File: src/rtl/debounce_pkg.sv
// Shared types and lockout constants for the push-button debouncer.
package debounce_pkg;

  typedef enum logic [1:0] {
    RELEASED     = 2'd0,
    LOCK_PRESS   = 2'd1,
    HELD         = 2'd2,
    LOCK_RELEASE = 2'd3
  } debounce_state_t;

  // Lockout lengths at a 50 MHz clock.
  localparam int unsigned DEBOUNCE_CYCLES_100MS = 5_000_000;
  localparam int unsigned DEBOUNCE_CYCLES_20MS  = 1_000_000;

endpackage

File: src/rtl/debounce_channel.sv
// One button channel: two-flop synchronizer, lockout FSM and counter,
// registered press/release pulses and a held level decoded from state.
module debounce_channel
  import debounce_pkg::*;
#(
  parameter int unsigned DEBOUNCE_CYCLES = DEBOUNCE_CYCLES_100MS
) (
  input  logic clock,
  input  logic reset,
  input  logic button_n,
  output logic pressed,
  output logic released,
  output logic held
);

  localparam int unsigned CW = $clog2(DEBOUNCE_CYCLES);
  localparam logic [CW-1:0] TERMINAL = CW'(DEBOUNCE_CYCLES - 1);

  logic            sync1, sync2;
  debounce_state_t state, state_next;
  logic [CW-1:0]   count, count_next;
  logic            pressed_next, released_next;

  always_ff @(posedge clock or posedge reset) begin
    if (reset) begin
      sync1 <= 1'b1;
      sync2 <= 1'b1;
    end else begin
      sync1 <= button_n;
      sync2 <= sync1;
    end
  end

  always_ff @(posedge clock or posedge reset) begin
    if (reset) begin
      state    <= RELEASED;
      count    <= '0;
      pressed  <= 1'b0;
      released <= 1'b0;
    end else begin
      state    <= state_next;
      count    <= count_next;
      pressed  <= pressed_next;
      released <= released_next;
    end
  end

  // The counter only advances inside a lockout and is cleared on every exit,
  // so it can never run past TERMINAL.
  always_comb begin
    state_next    = state;
    count_next    = count;
    pressed_next  = 1'b0;
    released_next = 1'b0;
    case (state)
      RELEASED: begin
        if (!sync2) begin
          state_next   = LOCK_PRESS;
          count_next   = '0;
          pressed_next = 1'b1;
        end
      end
      LOCK_PRESS: begin
        if (count == TERMINAL) begin
          state_next = HELD;
          count_next = '0;
        end else begin
          count_next = count + CW'(1);
        end
      end
      HELD: begin
        if (sync2) begin
          state_next    = LOCK_RELEASE;
          count_next    = '0;
          released_next = 1'b1;
        end
      end
      LOCK_RELEASE: begin
        if (count == TERMINAL) begin
          state_next = RELEASED;
          count_next = '0;
        end else begin
          count_next = count + CW'(1);
        end
      end
      default: begin
        state_next = RELEASED;
        count_next = '0;
      end
    endcase
  end

  assign held = (state == LOCK_PRESS) || (state == HELD);

endmodule

File: src/rtl/button_debouncer.sv
// Array of independent debounced button channels for active-low push buttons.
module button_debouncer
  import debounce_pkg::*;
#(
  parameter int unsigned BUTTON_COUNT    = 3,
  parameter int unsigned DEBOUNCE_CYCLES = DEBOUNCE_CYCLES_100MS
) (
  input  logic                    clock,
  input  logic                    reset,
  input  logic [BUTTON_COUNT-1:0] button_n,
  output logic [BUTTON_COUNT-1:0] button_pressed,
  output logic [BUTTON_COUNT-1:0] button_released,
  output logic [BUTTON_COUNT-1:0] button_held
);

  for (genvar i = 0; i < int'(BUTTON_COUNT); i++) begin : g_channel
    debounce_channel #(
      .DEBOUNCE_CYCLES(DEBOUNCE_CYCLES)
    ) u_channel (
      .clock    (clock),
      .reset    (reset),
      .button_n (button_n[i]),
      .pressed  (button_pressed[i]),
      .released (button_released[i]),
      .held     (button_held[i])
    );
  end

endmodule
File: config.mk
export PLATFORM = asap7
export DESIGN_NAME = button_debouncer
export DESIGN_NICKNAME = d
export VERILOG_FILES = /design/src/rtl/debounce_pkg.sv /design/src/rtl/debounce_channel.sv /design/src/rtl/button_debouncer.sv
export SDC_FILE = /design/constraint.sdc
export NUM_CORES = 1
export LEC_CHECK = 0
export BUFFER_PORTS_ARGS = -buffer_cell BUFx2_ASAP7_75t_R
export CAP_MARGIN = 20
export CELL_PAD_IN_SITES_DETAIL_PLACEMENT = 1
export CELL_PAD_IN_SITES_GLOBAL_PLACEMENT = 2
export CORE_MARGIN = 1.5
export CORE_UTILIZATION = 41
export CORNER = WC
export CTS_BUF_LIST = BUFx8_ASAP7_75t_R
export CTS_CLUSTER_SIZE = 10
export DETAILED_ROUTE_END_ITERATION = 10
export GPL_TIMING_DRIVEN = 0
export PLACE_DENSITY_LB_ADDON = 0.1
export SYNTH_ARGS = -nofsm -noshare
export SYNTH_HDL_FRONTEND = slang
export SYNTH_SLANG_ARGS = --single-unit
File: constraint.sdc
# times in ps, capacitances in fF
create_clock -name clock -period 680 [get_ports clock]
set_input_delay 136 -clock clock [delete_from_list [all_inputs] [get_ports clock]]
set_output_delay 136 -clock clock [all_outputs]
set_load 2 [all_outputs]
==> key figures, run 1 <==
Logic synthesis
  – Ys flop type: DFFASRHQNx1
  – Ys async rst share: 1.000
  – Top area cells in the synthesized netlist: DFFASRHQNx1 49%, OAI21x1 6.6%, XOR2x2 4.8%, OR3x1 4.1%, BUFx2 3.7%
  – Simple-gate share of the synthesized area: 0.2209
  – Netlist cell types: 31
  – Largest family of logic cells by synthesized area: simple AND/OR/NAND/NOR gates
  – Compound-cell area share of the yosys netlist: 0.1480
  – Adder-Cell Fraction of Synth Area: 0
  – Synth Cell Area: 67.46 sq um
  – Mapped Avg Cell Area: 0.1576 sq um
  – Register bit count reported by yosys: 87
  – XOR/XNOR Fraction of Synth Area: 0.07370
  – Register area share after synthesis: 0.4889
  – YS warnings: 1
  – Share of the synthesized area in the top cell type: 0.4889
  – Post-Syn Instances: 428
  – Post-synth top area cell: DFFASRHQNx1

Routing
  – Post-detailed-route wirelength per cell: 1.933 um
  – Via count: 4,419
  – Vias per cell: 6.915
  – DRT Wirelength: 1.235 mm
  – DR pass1 iterations: 4
  – DRT antenna net count: 0
  – Remaining DRCs: 0
  – DR iter-0 viols: 175

STA
  – RSZ-0062 raised after global routing: no
  – TNS Setup: 0 ps
  – Final worst path period need: 543.3 ps
  – Tcrit/Tclk final: 0.7989
  – Worst hold margin: 56.26 ps
  – Pins over their slew limit: 0
  – Worst clock skew: 4.939 ps
  – Slew headroom: 0.6031
  – Worst slew pin tran: 127.0 ps
  – Achievable frequency: 1841 MHz
  – Final Hold Viols: 0
  – # setup viols final: 0

Power and ir drop
  – P_leak: 866.2 nW
  – Pwr Total: 166.7 uW
  – Pwr dens: 2140 nW/um^2
  – Worst vdd ir: 0.0008608 V

Clock tree
  – Root buffer cell: BUFx8
  – Worst-Skew Late Latency: 78 ps
  – CTS Sinks: 87
  – Reg clk slew, reported paths: 27 ps
  – Post-cts resize count: 0
  – CTS Buf Count: 9
  – Post-CTS setup buffer count: 0
  – Clk buf depth: 2
  – CTS H-tree lvls: 3
  – CTS tree: built
  – Number of hold buffers added after CTS: 0

Status
  – Status: complete, no violations

Cells and area
  – Fillers: 1,003
  – Fin nets: 545
  – Diodes inserted: 0
  – Ratio of cells with drive above 1 in the final layout: 0.2771
  – Layout Area Growth over Synthesis: 15.47%

Die
  – Initial Util: 0.4154
  – Row cnt: 47
  – Die W: 15.83 um
  – # IOs: 14
  – Die Ht: 15.83 um
  – Core area: 162.4 sq um
  – DIE AREA: 250.5 sq um

Setup path
  – Most frequent CP cell: BUFx6f
  – Worst Reg-to-Reg Cells: 7
  – Crit-path slowest cell: DFFASRHQNx1
  – R2R setup slack: 137 ps
  – CP cell instances: OR5x1, AO211x2, OR4x1, BUFx6f, OR3x1, OA211x2, BUFx6f
  – Critical Path Start Type: flop
  – CP peak stage delay: 122 ps
  – Setup crit end kind: flop
  – WP data arrival: 616 ps
  – Crit path kind: reg2reg
  – Required time of the critical path: 753 ps
  – Crit path max fanout: 10

Job
  – Max Cap Violations: 0

GRT
  – Remaining global-route overflow: 0
  – Global-route wire length before repair: 2.042 mm
  – Largest net degree at the start of global routing: 35
  – Number of global-route vias before repair: 4,231
  – GR Util All Layers: 0.06238

Min path
  – Worst hold path stage count: 1
  – Worst Hold Class: in2reg

Placed design
  – I/O Buffers: 13
  – Routability cong.: 0.5241
  – Placed wire-length estimate: 878.3 um
flip-flops by register name, indices dropped and copies added (netlist names):
signal                        flops
g_channel.u_channel.count        69
g_channel.u_channel.state         6
g_channel.u_channel.pressed       3
g_channel.u_channel.released      3
g_channel.u_channel.sync1         3
g_channel.u_channel.sync2         3
layout by cell type, fill, tap and decap left out, types with 9 or more instances in the layout:
master	count
AND2x2	15
AND3x1	26
BUFx2	47
BUFx8	11
DFFASRHQNx1	87
INVx1	29
NAND2x1	18
OA21x2	9
OAI21x1	38
OR2x2	9
OR3x1	32
OR4x1	17
OR5x1	13
TIEHIx1	87
XNOR2x2	11
XOR2x2	20
Yosys cell counts (6+ instances only):
master,n
OR2x2,9
AND2x2,15
OA211x2,7
DFFASRHQNx1,87
OR4x1,17
AOI21x1,6
OAI22x1,6
OAI21x1,38
AO21x1,7
XNOR2x2,11
OR5x1,13
AO32x1,7
XOR2x2,20
AND3x1,26
OA21x2,9
NOR3x1,7
INVx1,30
BUFx2,34
OR3x1,32
NAND2x1,18
metrics by stage:
step / util / cell area, sq um / std cells / setup WS [ps]
floorplan: - / 71.24 / 514 / 166.2
global placement: 0.4614 / 74.93 / 621 / 145.6
detailed placement: 0.4655 / 75.60 / 623 / 140.6
CTS: 0.4797 / 77.90 / 639 / 136.5
global route: 0.4797 / 77.90 / 639 / 123.5
finish: 0.4797 / 77.90 / 639 / 136.7
report_power, final:
| group | switching [mW] | internal (mW) | total (mW) |
|---|---|---|---|
| Combinational | 0.00564 | 0.00137 | 0.00766 |
| Sequential | 0.000338 | 0.0704 | 0.0709 |
| Clock | 0.0428 | 0.0453 | 0.0881 |
| Total | 0.0488 | 0.117 | 0.167 |
path summary, 6_finish.rpt:
check / from / end
max reg2reg: g_channel[2].u_channel.count[1] / g_channel[2].u_channel.count[19]
max in group asynchronous: reset / g_channel[1].u_channel.count[19]
max: g_channel[2].u_channel.count[1] / g_channel[2].u_channel.count[19]
min in group asynchronous: reset / g_channel[0].u_channel.state[1]
min reg2reg: g_channel[0].u_channel.sync1 / g_channel[0].u_channel.sync2
min: button_n[1] / g_channel[1].u_channel.sync1
area by class of cell:
type / instances / area [sq um] / area share
clock buffer: 11 / 1.925 / 0.02471
sequential: 87 / 32.98 / 0.4234
tap: 94 / 2.741 / 0.03519
clock inverter: 5 / 0.3791 / 0.004866
timing repair buffer: 15 / 1.589 / 0.02040
inverter: 30 / 1.356 / 0.01741
multi-input combinational: 269 / 29.86 / 0.3833
tie: 87 / 3.805 / 0.04885
buffer: 41 / 3.266 / 0.04192
cell families after synthesis:
group | Yosys count
AO/OA/AOI/OAI | 85
XOR/XNOR | 31
other | 1
buffers and inverters | 71
AND/OR/NAND/NOR | 153
flip-flops | 87
critical path, delay by kind of cell, from the launching register on:
family	cells	cell delay (ps)
DFF	1	122
AOI/OAI and AO/OA	2	130
buffers and inverters	2	62
and+or+nand+nor	3	220
per-layer routing:
layer	routed length, um	share of wire	global-route usage	up-vias
M1	-	-	-	1635
M2	519	0.42	0.1449	2613
M3	638	0.52	0.1273	153
M4	51	0.041	0.01283	18
M5	25	0.020	0.01855	0
M6	0	0	0	0
M7	0	0	0	-
No activity file was read; power rests on OpenSTA's default activity.
==> inputs of run 2 (changes only) <==
==> constraint.sdc (replaced) <==
# times in ps, capacitances in fF
create_clock -name clock -period 530 [get_ports clock]
set_input_delay 106 -clock clock [delete_from_list [all_inputs] [get_ports clock]]
set_output_delay 106 -clock clock [all_outputs]
set_load 2 [all_outputs]
==> key figures, run 2 (synthesis gave the netlist of run 1 again) <==
Status
  – Status: complete, no violations

Power and ir drop
  – Pwr dens: 2724 nW/um^2
  – Combinational share of power: 0.045
  – P_leak: 879.4 nW
  – Pwr Total: 213.7 uW
  – P_sw: 62.58 uW
  – Pint: 150.2 uW
  – Reg power frac: 0.426
  – Clock share of power: 0.529
  – Net Sw Frac: 0.2929
  – Worst vdd ir: 0.001102 V

Setup path
  – CP cell instances: BUFx2, OR5x1, OR5x1, OR3x1, XOR2x2, AND2x2
  – Most frequent CP cell: OR5x1
  – CP peak stage delay: 97 ps
  – Required time of the critical path: 579 ps
  – Crit path max fanout: 7
  – Critical Path Start Type: flop
  – WP data arrival: 572 ps
  – Setup crit end kind: flop
  – Crit-path slowest cell: OR5x1
  – R2R setup slack: 7 ps
  – Crit path kind: reg2reg

Die
  – Initial Util: 0.4154
  – Die Ht: 15.83 um
  – Row cnt: 47
  – Die W: 15.83 um
  – Core area: 162.4 sq um
  – DIE AREA: 250.5 sq um
  – # IOs: 14

GRT
  – GR Util All Layers: 0.06258
  – Busiest layer in global routing: M2
  – Remaining global-route overflow: 0
  – Global-route wire length before repair: 2.047 mm
  – Largest net degree at the start of global routing: 35
  – Number of global-route vias before repair: 4,235
  – M2 usage: 0.1459
  – M4 Use GR: 0.01283
  – Grt M3 use: 0.1273

Clock tree
  – Worst-Skew Late Latency: 78 ps
  – Clk buf depth: 2
  – Number of hold buffers added after CTS: 0
  – CTS Sinks: 87
  – CTS Buf Count: 9
  – CTS tree: built
  – CTS H-tree lvls: 3
  – Reg clk slew, reported paths: 27 ps
  – Root buffer cell: BUFx8

Cells and area
  – Commonest non-fill, non-tap cells in the layout: 87 x DFFASRHQNx1, 87 x TIEHIx1, 51 x BUFx2
  – Diodes inserted: 0
  – Biggest register: g_channel.u_channel.count
  – Ratio of cells with drive above 1 in the final layout: 0.2849
  – Layout Area Growth over Synthesis: 16.25%
  – Fillers: 1,011
  – Max reg flops: 69
  – Area of the multi-input gates: 29.86 sq um
  – Biggest regs: g_channel.u_channel.count (69), g_channel.u_channel.state (6)
  – Fin nets: 551
  – FF+latch area: 32.98 sq um
  – Fin util: 0.4829

Min path
  – Worst Hold Class: in2reg

STA
  – Final worst path period need: 523.3 ps
  – Pins over their slew limit: 0
  – Slew headroom: 0.5967
  – Worst clock skew: 5.393 ps
  – RSZ-0062 raised after global routing: yes
  – Tcrit/Tclk final: 0.9874
  – # setup viols final: 0
  – Worst slew pin tran: 129.1 ps
  – Final Hold Viols: 0
  – Achievable frequency: 1911 MHz

Routing
  – DRT antenna net count: 0
  – Via count: 4,428
  – DR iter-0 viols: 135
  – Remaining DRCs: 0
  – DR pass1 iterations: 4
  – DRT Wirelength: 1.238 mm
  – Vias per cell: 6.865
  – Post-detailed-route wirelength per cell: 1.919 um

Placed design
  – Routability cong.: 0.5241
  – Placed wire-length estimate: 878.3 um
  – I/O Buffers: 13

Job
  – Max Cap Violations: 0
run 2: layout make-up:
class / count / share of cell area
tie: 87 / 0.04852
buffer: 41 / 0.04276
inverter: 30 / 0.01729
sequential: 87 / 0.4205
multi-input combinational: 269 / 0.3807
clock buffer: 11 / 0.02454
tap: 94 / 0.03495
timing repair buffer: 21 / 0.02584
clock inverter: 5 / 0.004834
run 2: final timing paths:
kind / start / endpoint / depth (start not counted)
setup / recovery: g_channel[0].u_channel.count[0] / g_channel[0].u_channel.count[14] / 6
hold / removal: button_n[1] / g_channel[1].u_channel.sync1 / 1
setup reg to reg: g_channel[0].u_channel.count[0] / g_channel[0].u_channel.count[14] / 6
hold reg to reg: g_channel[0].u_channel.sync1 / g_channel[0].u_channel.sync2 / 1
max in group asynchronous: reset / g_channel[2].u_channel.count[20] / 3
min in group asynchronous: reset / g_channel[0].u_channel.state[1] / 2
run 2: worst max-delay path, delay by kind of cell (launching register included):
| family | cells | cell delay, ps |
|---|---|---|
| xor gates and xnor gates | 1 | 62 |
| buffers and inverters | 1 | 51 |
| DFF | 1 | 86 |
| and+or+nand+nor | 4 | 293 |
run 2: timing repair:
action,4_1_cts,5_1_grt
resized for setup,1,2
setup endpoints to repair,3,4
setup buffers,3,3
run 2: power groups by stage:
| stage | sequential [mW] | clock [mW] | combinational (mW) |
|---|---|---|---|
| 2_1_floorplan | 0.0933 | 0 | 0.00703 |
| 3_3_place_gp | 0.0934 | 0 | 0.00816 |
| 3_5_place_dp | 0.0933 | 0 | 0.00954 |
| 4_1_cts | 0.0910 | 0.115 | 0.00955 |
| 5_1_grt | 0.0909 | 0.120 | 0.0105 |
| 6_report | 0.0910 | 0.113 | 0.00964 |
run 2: metal layers:
layer | up-vias | wire length, um
M7 | - | 0
M1 | 1647 | -
M2 | 2619 | 516
M5 | 0 | 24
M3 | 145 | 645
M6 | 0 | 0
M4 | 17 | 52
run 2: per-stage QoR:
step	hold slack, ps	setup WS [ps]	area (sq um)	setup TNS, ps	std cells
6_report	26.06	6.684	78.43	0	645
3_3_place_gp	67.42	-4.357	74.93	-4.357	621
5_1_grt	19.99	-5.534	78.43	-5.534	645
2_1_floorplan	67.23	16.23	71.24	0	514
3_5_place_dp	68.96	-9.371	75.60	-9.371	623
4_1_cts	23.30	4.325	78.13	0	642
